===== config.mk =====
export PLATFORM = asap7
export DESIGN_NAME = lathe_panel_cmd
export DESIGN_NICKNAME = d
export VERILOG_FILES = /design/src/rtl/lathe_panel_cmd.sv
export SDC_FILE = /design/constraint.sdc
export NUM_CORES = 1
export LEC_CHECK = 0
export ABC_AREA = 0
export BUFFER_PORTS_ARGS = -buffer_cell BUFx2_ASAP7_75t_R
export CORE_UTILIZATION = 40
export CORNER = TC
export DETAILED_ROUTE_END_ITERATION = 12
export PLACE_DENSITY = 0.65
export SLEW_MARGIN = 20
export SYNTH_ARGS = -nofsm -noshare
export SYNTH_HDL_FRONTEND = slang
export SYNTH_SLANG_ARGS = --single-unit

===== constraint.sdc =====
# times in ps, capacitances in fF
create_clock -name clk -period 290 [get_ports clk]
set_input_delay 14.5 -clock clk [delete_from_list [all_inputs] [get_ports clk]]
set_output_delay 14.5 -clock clk [all_outputs]
set_load 5 [all_outputs]

===== src/rtl/lathe_panel_cmd.sv =====
// Operator-panel front end for the lathe PLC core: input conditioning,
// mode arbitration, start shaping and safety interlocks.

// One conditioned panel input: two-flop synchroniser followed by a
// counter debouncer that only accepts a change after it has been stable.
module lathe_panel_deb #(
  parameter int DEB_CYCLES = 500000,
  parameter int DEB_W      = 20,
  parameter bit RST_VAL    = 1'b0
) (
  input  logic clk,
  input  logic rst,
  input  logic raw,
  output logic stable
);

  logic [1:0]       sync;
  logic [DEB_W-1:0] cnt;

  // Two-stage synchroniser; the stage-2 output is the debouncer input.
  always_ff @(posedge clk) begin
    if (rst) sync <= {2{RST_VAL}};
    else     sync <= {sync[0], raw};
  end

  // Count consecutive disagreeing cycles; flip once the run is long enough.
  always_ff @(posedge clk) begin
    if (rst) begin
      cnt    <= '0;
      stable <= RST_VAL;
    end else if (sync[1] == stable) begin
      cnt <= '0;
    end else if (cnt == DEB_W'(DEB_CYCLES - 1)) begin
      cnt    <= '0;
      stable <= sync[1];
    end else begin
      cnt <= cnt + 1'b1;
    end
  end

endmodule

module lathe_panel_cmd #(
  parameter int DEB_CYCLES = 500000,
  parameter int DEB_W      = 20
) (
  input  logic clk,
  input  logic rst,
  input  logic btn_start_raw,
  input  logic btn_stop_raw,
  input  logic estop_n_raw,
  input  logic sw_auto_raw,
  input  logic sw_man_raw,
  input  logic run_fb,
  output logic start,
  output logic stop,
  output logic AUTO,
  output logic MAN,
  output logic estop_active,
  output logic sel_fault
);

  localparam int NUM_IN = 5;
  // Lane order: 0 start, 1 stop, 2 estop_n, 3 auto, 4 man.
  // E-stop contact idles closed, so its lane resets to 1.
  localparam logic [NUM_IN-1:0] RST_VALS = 5'b00100;

  typedef enum logic [1:0] {OFF, AUTO_M, MAN_M, ESTOP} state_t;

  logic [NUM_IN-1:0] raw_in;
  logic [NUM_IN-1:0] stb;
  logic start_s, stop_s, estop_n_s, auto_s, man_s;
  logic start_d, stop_d;
  logic start_rise, stop_rise;
  state_t state, state_n, req;
  logic start_n, stop_n;

  assign raw_in = {sw_man_raw, sw_auto_raw, estop_n_raw, btn_stop_raw, btn_start_raw};

  for (genvar i = 0; i < NUM_IN; i++) begin : g_deb
    lathe_panel_deb #(
      .DEB_CYCLES (DEB_CYCLES),
      .DEB_W      (DEB_W),
      .RST_VAL    (RST_VALS[i])
    ) u_deb (
      .clk    (clk),
      .rst    (rst),
      .raw    (raw_in[i]),
      .stable (stb[i])
    );
  end

  assign start_s   = stb[0];
  assign stop_s    = stb[1];
  assign estop_n_s = stb[2];
  assign auto_s    = stb[3];
  assign man_s     = stb[4];

  // Delayed copies of the debounced buttons for rising-edge detection.
  always_ff @(posedge clk) begin
    if (rst) begin
      start_d <= 1'b0;
      stop_d  <= 1'b0;
    end else begin
      start_d <= start_s;
      stop_d  <= stop_s;
    end
  end

  assign start_rise = start_s & ~start_d;
  assign stop_rise  = stop_s & ~stop_d;

  // Mode state register.
  always_ff @(posedge clk) begin
    if (rst) state <= OFF;
    else     state <= state_n;
  end

  // Mode arbitration and command shaping; E-stop wins over everything,
  // mode changes wait for the spindle cycle to finish, stop masks start.
  always_comb begin
    req = OFF;
    if (auto_s && !man_s)      req = AUTO_M;
    else if (man_s && !auto_s) req = MAN_M;

    state_n = state;
    if (!estop_n_s)           state_n = ESTOP;
    else if (state == ESTOP) begin
      if (stop_rise)          state_n = OFF;
    end else if (!run_fb)     state_n = req;

    stop_n  = stop_s | (state == ESTOP);
    start_n = 1'b0;
    case (state)
      AUTO_M:  start_n = start_rise;
      MAN_M:   start_n = start_s;
      default: start_n = 1'b0;
    endcase
    if (stop_n) start_n = 1'b0;
  end

  // Registered command outputs.
  always_ff @(posedge clk) begin
    if (rst) begin
      start        <= 1'b0;
      stop         <= 1'b0;
      AUTO         <= 1'b0;
      MAN          <= 1'b0;
      estop_active <= 1'b0;
      sel_fault    <= 1'b0;
    end else begin
      start        <= start_n;
      stop         <= stop_n;
      AUTO         <= (state == AUTO_M);
      MAN          <= (state == MAN_M);
      estop_active <= (state == ESTOP);
      sel_fault    <= auto_s & man_s;
    end
  end

endmodule


# After elaboration in Yosys (flattened, before gate mapping)

Cells that the tools add are included.
W data, S select, Z words.

Input bits: 8
Logic and storage cells: 78
Output and inout bits: 6
Register bits after elaboration: 125

$add $sub $neg: 5
Equality and inequality tests: 15
Bitwise logic cells: 11
Muxes and demuxes: 7
Reductions and logical operators: 16

Operators with widths:

| cell                    | number |
|---|---|
| $add A20 B1 Y20 const B | 5 |
| $eq A20 B19 Y1 const B  | 5 |
| $reduce_or A3 Y1        | 5 |
| $mux W2                 | 6 |
| $reduce_and A2 Y1       | 6 |
| $not A1 Y1              | 7 |
| $ne A3 B3 Y1 const B    | 2 |
| $eq A1 B1 Y1            | 5 |
| $eq A2 B2 Y1 const B    | 2 |
| $and A1 B1 Y1           | 3 |
| $eq A2 B1 Y1 const B    | 1 |
| $logic_and A1 B1 Y1     | 2 |
| $logic_not A1 Y1        | 2 |
| $pmux W1 S2             | 1 |
| $reduce_or A2 Y1        | 1 |
| $or A1 B1 Y1            | 1 |

# Depth between registers and ports, before layout

Gate-level depths: netlist of run 1.

Depth after elaboration: 7
Depth in mapped cells: 7
Gate-level depth less buffers: 4

# Hierarchy

Synthesis of run 1 repeated with hierarchy kept, for this count alone.

Cell total of the unflattened synthesis: 639
Area, all modules: 88.807 µm²

By module, submodules not included:

| module                               | cells an instance | instances | sequential area each (µm²) | area each (µm²) |
|---|---|---|---|---|
| lathe_panel_deb (g_deb[0].u_deb ...) | 120               | 4         | 6.707                      | 16.607 |
| lathe_panel_deb (g_deb[2].u_deb)     | 117               | 1         | 6.707                      | 16.490 |
| lathe_panel_cmd                      | 42                | 1         | 2.916                      | 5.890 |

# Worst setup path before layout of run 1

Ideal clock, no wire load.

Path kind: register -> register
From: register g_deb[3].u_deb.cnt[0]
To: register g_deb[3].u_deb.cnt[12]
Clock period less this slack: 289.8 ps
Data arrival time: 269.5 ps
Library setup time: 20.3 ps
Stages on the path, launching flop included: 7
Path buffers: 2
Data required time: 269.7 ps
Slack: 0.2 ps
Cells stage by stage: DFFHQNx1 OR5x1 BUFx2 OR4x1 BUFx3 XOR2x2 AND3x1

Word-level cells in the longest chain between the ends: 2
Elaborated cells on any way between the ends: 3
Those cells by class: 1 x add/sub; 1 x eq/ne; 1 x reduce/logical

Ends and longest elaborated chain:

| element                                                 | line | source |
|---|---|---|
| start: declaration                                      | 18   | `logic [DEB_W-1:0] cnt;` |
| start signal: assignment                                | 37   | `cnt <= cnt + 1'b1;` |
| branches (longest 2 deep; another with $add A20 B1 Y20) | n/a  |  |

Several ways; the timed one is not identified.
A chain may end at the register's enable or synchronous reset.

# Worst setup path in the final report of run 1

From: register g_deb[2].u_deb.cnt[2]
To: register g_deb[2].u_deb.cnt[12]

Word-level cells in the longest chain between the ends: 2
Elaborated cells on any way between the ends: 3
Those cells by class: 1 x add/sub; 1 x eq/ne; 1 x reduce/logical

Ends and longest elaborated chain:

| element                                                 | line |
|---|---|
| start: declaration                                      | 18 |
| start signal: assignment                                | 37 |
| branches (longest 2 deep; another with $add A20 B1 Y20) | n/a |

Several ways; the timed one is not identified.

==> flow_summary.yaml, run 1 <==
pwr:
  power.density_nw_per_um2: 12410
  p_leak_nw: 91.26
  irDropWorstVdd_mv: 4.373
  total_power_w: 0.001202
route:
  drc: 0
  vias: 5344
  ant_nets: 0
  wl_per_cell_um: 1.680
  wl_um: 1307
  viasPerCell: 6.869
  drtPass1Iterations: 4
  drtIter0Drc: 149
die:
  placementRows: 53
  die_w_um: 16.42
  io_pins: 14
  start_util_pct: 40.45
  coreArea_um2: 205.5
  die-area_um2: 269.5
  die_h_um: 16.42
outcome:
  outcome: "complete, no violations"
job:
  cap_violations: 0
worst_hold_path:
  worstHoldStart: "btn_start_raw"
  hp-class: "primary input to flop"
clock_network:
  cts.sinks: 125
  root_buffer: "BUFx4"
  cts_resized: 0
  ctsHtreeMaxLevel: 4
  tritoncts: "done"
  cts_made_buffers: 17
  insertion_delay_ps: 84
  cts_buffer_depth: 2
  cts.clk_slew.worst_paths_ps: 14
synth:
  yosysSeqAreaShare_pct: 43.84
  syn_area_um2: 83.15
  synth-xor-area-share_pct: 5.015
  synth_compound_area_share_pct: 13.20
  synth_cells: 590
  yosysWarnings: 1
  ys_ff_latch: 125
  synthSimpleGateAreaFrac_pct: 32.79
  synth_cell_types: 30
  avgSynthCellArea_um2: 0.1409
  synth_comb_area_leader: "simple AND/OR/NAND/NOR gates"
  synth_nets: 598
  synthAdderAreaFrac_pct: 0
grt:
  grt_usage_pct: 6.330
  grt_pass1_vias: 5258
  grt_pass1_wl_um: 2273
  gr-total-overflow: 0
  grt_max_degree: 21
finish:
  final_cell_mix: "125 x DFFHQNx1, 46 x INVx1, 43 x AND3x1, 42 x OR3x1, 39 x BUFx3"
  diodes: 0
  drive_gt1_share_pct: 33.48
  nets: 667
  final_area_um2: 96.84
  fill_cells: 945
  seqCellArea_um2: 36.45
  finish.utilization_pct: 47.11
  final-instance-count-excl-fill: 778
  area_growth_pct: 16.46
  multi_input_area_um2: 42.41
  final_common_cell: "DFFHQNx1"
timing:
  skew_ps: 5.802
  drv_slew: 0
  fin_setup_tns_ps: 0
  relSlewSlack_pct: 73.24
  hold_viol: 0
  fmax_ghz: 3.655
  rsz0062_at_grt: "false"
  tightest_slew_ps: 85.64
  min_period_ps: 273.6
  min_period_over_period_pct: 94.35
  setup_viol_count_final: 0
placement:
  place_inst: 723
  place.gp.congestion: 0.5595
  dp_hpwl_um: 930.7
  numPortBuffers: 13
  place_area_um2: 88.76
worst_setup_path:
  path_class: "flop to flop"
  worstSetupStartpoint: "g_deb[2].u_deb.cnt[2]"
  r2r_start: "g_deb[2].u_deb.cnt[2]"
  critPathRequiredTime_ps: 365
  path_max_fanout: 19
  r2r_slack_ps: 16
  arrival_ps: 348
  end_kind: "flop"
  cp-start-kind: "flop"
final cells by class:
type,instances,share of cell area [%]
flip-flops and latches,125,37.64
well taps,106,3.192
repair buffers,78,6.685
clock inverters,4,0.3011
multi-input cells,391,43.80
inverters,46,2.078
clock buffers,28,6.308
layer usage:
layer | vias up | wire length [um] | GRT usage, %
M1 | 2235 | - | -
M2 | 2925 | 545 | 13.79
M3 | 163 | 668 | 13.10
M4 | 21 | 70 | 2.053
M5 | 0 | 22 | 1.900
M6 | 0 | 0 | 0
M7 | - | 0 | 0
metrics by stage:
stage / setup slack (ps) / hold slack [ps]
floorplan: 0.1917 / 20.55
CTS: 18.38 / 2.078
global placement: 24.14 / 37.74
global route: 8.646 / 0.05083
detailed placement: 19.78 / 37.74
finish: 16.39 / 4.232
synth_stat cells:
cell | count | area, um^2
OA211x2 | 16 | 1.866
AND5x2 | 1 | 0.2916
AND2x2 | 26 | 2.274
AOI221x1 | 3 | 0.6124
OR2x2 | 26 | 2.274
NOR2x1 | 21 | 1.837
AND4x1 | 20 | 2.041
DFFHQNx1 | 125 | 36.45
OR4x2 | 1 | 0.1166
AND5x1 | 11 | 1.283
INVx1 | 46 | 2.012
NAND3x1 | 1 | 0.1604
NOR3x1 | 13 | 2.085
OR5x1 | 17 | 1.983
OR3x1 | 42 | 3.674
OA31x2 | 4 | 0.8748
OAI21x1 | 36 | 4.199
AO21x1 | 6 | 0.5249
AOI211x1 | 2 | 0.3499
OA21x2 | 9 | 0.9185
BUFx2 | 20 | 1.458
AND3x1 | 43 | 3.762
BUFx6f | 2 | 0.2916
OR4x1 | 22 | 2.245
AO31x2 | 6 | 1.400
AOI21x1 | 2 | 0.2333
NAND2x1 | 37 | 3.237
BUFx3 | 6 | 0.5249
XOR2x2 | 20 | 3.208
XNOR2x2 | 6 | 0.9623
kinds of logic after synthesis:
kind of cell              Yosys count
xor gates and xnor gates           26
AOI/OAI and AO/OA                  84
and+or+nand+nor                   281
buffers and inverters              74
DFF                               125
where the power goes:
part           leakage (nW)  switching [W]  internal, W  total (W)
Combinational          54.3      0.0000125    0.0000126  0.0000252
Clock                  9.53       0.000213     0.000445   0.000658
Sequential             27.4     0.00000229     0.000516   0.000518
Total                  91.3       0.000228     0.000974    0.00120
path summary, 6_finish.rpt:
kind	end	cells after the start
max	g_deb[2].u_deb.cnt[12]	4
min	g_deb[0].u_deb.sync[0]	5
max reg2reg	g_deb[2].u_deb.cnt[12]	4
min reg2reg	g_deb[2].u_deb.sync[1]	1
state kept, by name, indices dropped and copies added (netlist names):
name	flops
AUTO	1
stop_d	1
g_deb.u_deb.cnt	100
state	2
estop_active	1
start	1
sel_fault	1
g_deb.u_deb.stable	5
stop	1
g_deb.u_deb.sync	10
start_d	1
MAN	1
critical path: stages, from the launching register on:
cell	delay, ps
DFFHQNx1	60
OR5x1	67
BUFx3	36
OA31x2	48
OA211x2	52
what timing repair did:
item | 4_1_cts | 5_1_grt
setup buffers | 0 | 0
hold buffers | 23 | 0
endpoints found under the hold margin | 20 | 0
Note: power is estimated with default switching activity, not from simulation.
==> inputs of run 2 (changes only) <==
- BUFFER_PORTS_ARGS: -buffer_cell BUFx2_ASAP7_75t_R -> -buffer_cell BUFx4_ASAP7_75t_R
- SKIP_LAST_GASP: default -> 1
==> flow_summary.yaml, run 2 (synthesized netlist as in run 1, its figures left out) <==
timing:
  relSlewSlack_pct: 75.16
  hold_viol: 0
  min_period_ps: 275.4
  setup_ws_ps: 14.61
  skew_ps: 5.426
  fin_setup_tns_ps: 0
  setup_viol_count_final: 0
  whs_ps: 7.210
  drv_slew: 0
  fmax_ghz: 3.631
  tightest_slew_ps: 79.50
  rsz0062_at_grt: "false"
  min_period_over_period_pct: 94.96
die:
  die-area_um2: 269.5
  start_util_pct: 40.45
  io_pins: 14
  coreArea_um2: 205.5
  placementRows: 53
  die_w_um: 16.42
  die_h_um: 16.42
clock_network:
  cts.clk_slew.worst_paths_ps: 15
  insertion_delay_ps: 83
  cts.sinks: 125
  cts_made_buffers: 17
  cts_buffer_depth: 2
  ctsHtreeMaxLevel: 4
  root_buffer: "BUFx4"
  tritoncts: "done"
pwr:
  p_leak_nw: 91.61
  power.density_nw_per_um2: 12100
  irDropWorstVdd_mv: 4.776
grt:
  grt_max_degree: 21
  grt_pass1_wl_um: 2191
  grt_pass1_vias: 5132
  gr-total-overflow: 0
  grt_usage_pct: 6.118
route:
  viasPerCell: 6.787
  drc: 0
  drtIter0Drc: 122
  ant_nets: 0
  drtPass1Iterations: 4
  wl_um: 1270
  wl_per_cell_um: 1.630
  vias: 5287
worst_hold_path:
  hp-class: "primary input to flop"
  whs_endpoint: "state[0]"
  worstHoldStart: "run_fb"
  min_path_cells: 5
placement:
  place_inst: 723
  place.gp.congestion: 0.5340
  numPortBuffers: 13
  pre_cts_ws_ps: 10.86
  dp_hpwl_um: 909.1
worst_setup_path:
  r2r-end: "g_deb[0].u_deb.cnt[18]"
  r2r_start: "g_deb[0].u_deb.cnt[3]"
  path_class: "flop to flop"
  cp-start-kind: "flop"
  end_kind: "flop"
  arrival_ps: 344
  r2r_slack_ps: 15
  reg2reg_depth: 5
  path_max_fanout: 7
  critPathRequiredTime_ps: 358
finish:
  seqCellArea_um2: 36.45
  diodes: 0
  drive_gt1_share_pct: 33.73
  largest_reg_flops: 100
  regMostFlops: "g_deb.u_deb.cnt"
  top_regs: "g_deb.u_deb.cnt (100), g_deb.u_deb.sync (10), g_deb.u_deb.stable (5)"
  multi_input_area_um2: 42.43
  final_common_cell: "DFFHQNx1"
  nets: 668
  final-instance-count-excl-fill: 779
  fill_cells: 914
  area_growth_pct: 16.55
  final_cell_mix: "125 x DFFHQNx1, 46 x INVx1, 46 x BUFx3, 43 x AND3x1, 42 x OR3x1"
outcome:
  outcome: "complete, no violations"
job:
  cap_violations: 0
==> run 2: cell count changes in the layout (fill, tap and decap cells not counted), sizes merged <==
cell / delta
BUF: -3
INV: +4
==> run 2: what timing repair did <==
item	in CTS	in global routing
endpoints found under the hold margin	20	0
hold buffers	20	0
setup buffers	0	4
endpoints found under the setup margin	0	5
gates resized for setup	0	1
==> run 2: worst max-delay path by stage <==
| stage | startpoint | end | slack, ps |
|---|---|---|---|
| global route | g_deb[0].u_deb.cnt[3] | g_deb[0].u_deb.cnt[18] | 8 |
| floorplan | g_deb[3].u_deb.cnt[0] | g_deb[3].u_deb.cnt[12] | 0.2 |
| CTS | g_deb[0].u_deb.cnt[3] | g_deb[0].u_deb.cnt[18] | 4 |
| detailed placement | g_deb[0].u_deb.cnt[3] | g_deb[0].u_deb.cnt[18] | 11 |
| finish | g_deb[0].u_deb.cnt[3] | g_deb[0].u_deb.cnt[18] | 15 |
| global placement | g_deb[0].u_deb.cnt[3] | g_deb[0].u_deb.cnt[18] | 15 |
==> run 2: final cells by class <==
type / instances / share of cell area, %
Clock buffer: 24 / 5.581
Sequential cell: 125 / 37.61
Multi-Input combinational cell: 391 / 43.78
Tap cell: 106 / 3.189
Clock inverter: 8 / 0.7372
Timing Repair Buffer: 79 / 7.026
Inverter: 46 / 2.076
==> run 2: power by group <==
group | internal [W] | switching [W]
Combinational | 0.0000138 | 0.0000124
Sequential | 0.000516 | 0.00000224
Clock | 0.000407 | 0.000222
Total | 0.000936 | 0.000237
==> run 2: critical path, stage by stage (launching register included) <==
cell,delay [ps]
DFFHQNx1,59
OR5x2,72
OR4x1,55
BUFx3,32
OAI21x1,14
OA211x2,27
==> run 2: stage by stage <==
step,power [W],utilization (%),cell area [um^2]
global route,0.001198,47.15,96.91
finish,0.001173,47.15,96.91
CTS,0.001179,46.97,96.55
global placement,0.0005548,43.28,88.97
floorplan,0.0005492,-,83.15
detailed placement,0.0005551,43.28,88.97
==> run 2: per-layer routing <==
metal / wire (um) / global-route usage, %
M7: 0 / 0
M6: 0 / 0
M5: 19 / 1.685
M4: 76 / 2.156
M3: 639 / 12.27
M2: 535 / 13.78
==> inputs of run 3 (changes only) <==
- CORE_ASPECT_RATIO: default -> 0.7
==> flow_summary.yaml, run 3 (synthesized netlist as in run 1, its figures left out) <==
clock_network:
  ctsHtreeMaxLevel: 4
  insertion_delay_ps: 85
  tritoncts: "done"
  cts.clk_slew.worst_paths_ps: 16
  cts.sinks: 125
  cts_buffer_depth: 2
  cts_resized: 0
  cts_made_buffers: 17
  root_buffer: "BUFx4"
worst_setup_path:
  cp-start-kind: "flop"
  end_kind: "flop"
  arrival_ps: 356
  critPathRequiredTime_ps: 366
  r2r-end: "g_deb[4].u_deb.cnt[17]"
  path_class: "flop to flop"
  path_max_fanout: 19
  r2r_slack_ps: 10
  r2r_start: "g_deb[4].u_deb.cnt[2]"
  reg2reg_depth: 4
grt:
  grt_pass1_wl_um: 2229
  grt_pass1_vias: 5073
  grt_usage_pct: 6.346
  grt_max_degree: 21
  gr-total-overflow: 0
timing:
  min_period_over_period_pct: 96.39
  skew_ps: 6.185
  fmax_ghz: 3.577
  fin_setup_tns_ps: 0
  tightest_slew_ps: 88.35
  drv_slew: 0
  relSlewSlack_pct: 72.39
  min_period_ps: 279.5
  hold_viol: 0
  setup_viol_count_final: 0
  rsz0062_at_grt: "false"
die:
  die-area_um2: 270.4
  start_util_pct: 40.76
  coreArea_um2: 204.0
  io_pins: 14
  die_w_um: 19.23
  placementRows: 44
  die_h_um: 14.06
route:
  wl_um: 1331
  wl_per_cell_um: 1.772
  drc: 0
  vias: 5411
  drtIter0Drc: 90
  viasPerCell: 7.205
  ant_nets: 0
  drtPass1Iterations: 4
finish:
  diodes: 0
  seqCellArea_um2: 36.45
  final_common_cell: "DFFHQNx1"
  multi_input_area_um2: 42.41
  fill_cells: 894
  largest_reg_flops: 100
  regMostFlops: "g_deb.u_deb.cnt"
  final_cell_mix: "125 x DFFHQNx1, 46 x INVx1, 43 x AND3x1, 42 x OR3x1, 37 x NAND2x1"
  top_regs: "g_deb.u_deb.cnt (100), g_deb.u_deb.sync (10), g_deb.u_deb.stable (5)"
  nets: 658
  drive_gt1_share_pct: 32.58
  area_growth_pct: 16.83
worst_hold_path:
  hp-class: "primary input to flop"
  min_path_cells: 5
  whs_endpoint: "state[0]"
  worstHoldStart: "run_fb"
job:
  cap_violations: 0
pwr:
  p_leak_nw: 90.50
  total_power_w: 0.001202
  power.density_nw_per_um2: 12370
  irDropWorstVdd_mv: 4.208
placement:
  numPortBuffers: 13
  place.gp.congestion: 0.5156
  dp_hpwl_um: 910.1
outcome:
  outcome: "complete, no violations"
## run 3: changes by cell type in the layout (fill, tap and decap cells not counted), moves of 2 or more
cell          delta
CKINVDCx6p67     +2
BUFx10           -3
BUFx6f           +3
INVx3            -3
CKINVDCx5p33     +4
BUFx3           -13
## run 3: worst max-delay path by stage
stage / from / to / slack, ps / cells after the start
6_report: g_deb[4].u_deb.cnt[2] / g_deb[4].u_deb.cnt[17] / 10 / 4
2_1_floorplan: g_deb[3].u_deb.cnt[0] / g_deb[3].u_deb.cnt[12] / 0.2 / 6
4_1_cts: g_deb[0].u_deb.cnt[2] / g_deb[0].u_deb.cnt[14] / 6 / 4
3_3_place_gp: g_deb[3].u_deb.cnt[2] / g_deb[3].u_deb.cnt[14] / 18 / 5
5_1_grt: g_deb[4].u_deb.cnt[2] / g_deb[4].u_deb.cnt[17] / 3 / 4
3_5_place_dp: g_deb[0].u_deb.cnt[2] / g_deb[0].u_deb.cnt[14] / 12 / 4
## run 3: layer usage
| layer | up-vias | track usage, % | wire [um] |
|---|---|---|---|
| M1 | 2217 | - | - |
| M2 | 2968 | 14.84 | 594 |
| M3 | 201 | 12.12 | 632 |
| M4 | 25 | 2.024 | 77 |
| M5 | 0 | 2.032 | 27 |
| M6 | 0 | 0 | 0 |
| M7 | - | 0 | 0 |
## run 3: critical path: stages, from the launching register on
cell and delay (ps):
DFFHQNx1 61, OR5x1 61, OR3x1 44, OA31x2 48, OA211x2 54
## run 3: where the power goes
| part | total (W) | switching (W) | internal (W) |
|---|---|---|---|
| Combinational | 0.0000260 | 0.0000125 | 0.0000135 |
| Clock | 0.000659 | 0.000255 | 0.000404 |
| Sequential | 0.000517 | 0.00000233 | 0.000515 |
## run 3: final cells by class
| type | instances | share of cell area [%] |
|---|---|---|
| inverters | 46 | 2.071 |
| clock buffers | 21 | 5.268 |
| clock inverters | 11 | 2.551 |
| multi-input cells | 391 | 43.66 |
| flip-flops and latches | 125 | 37.52 |
| repair buffers | 69 | 6.288 |
| well taps | 88 | 2.641 |
## run 3: what timing repair did
action | 4_1_cts | 5_1_grt
endpoints found under the hold margin | 21 | 0
setup endpoints to repair | 0 | 5
setup buffers | 0 | 2
hold buffers | 20 | 0
## run 3: per-stage QoR
stage          instance area (um^2)  hold WS (ps)  setup WS, ps  instances  util [%]
2_1_floorplan                 83.15         20.55        0.1917        590         -
3_3_place_gp                  87.86         46.24         17.51        697     43.07
3_5_place_dp                  87.86         46.35         11.56        697     43.07
4_1_cts                       96.91         3.602         5.930        749     47.51
5_1_grt                       97.15         2.816         2.853        751     47.62
6_report                      97.15         6.896         10.47        751     47.62
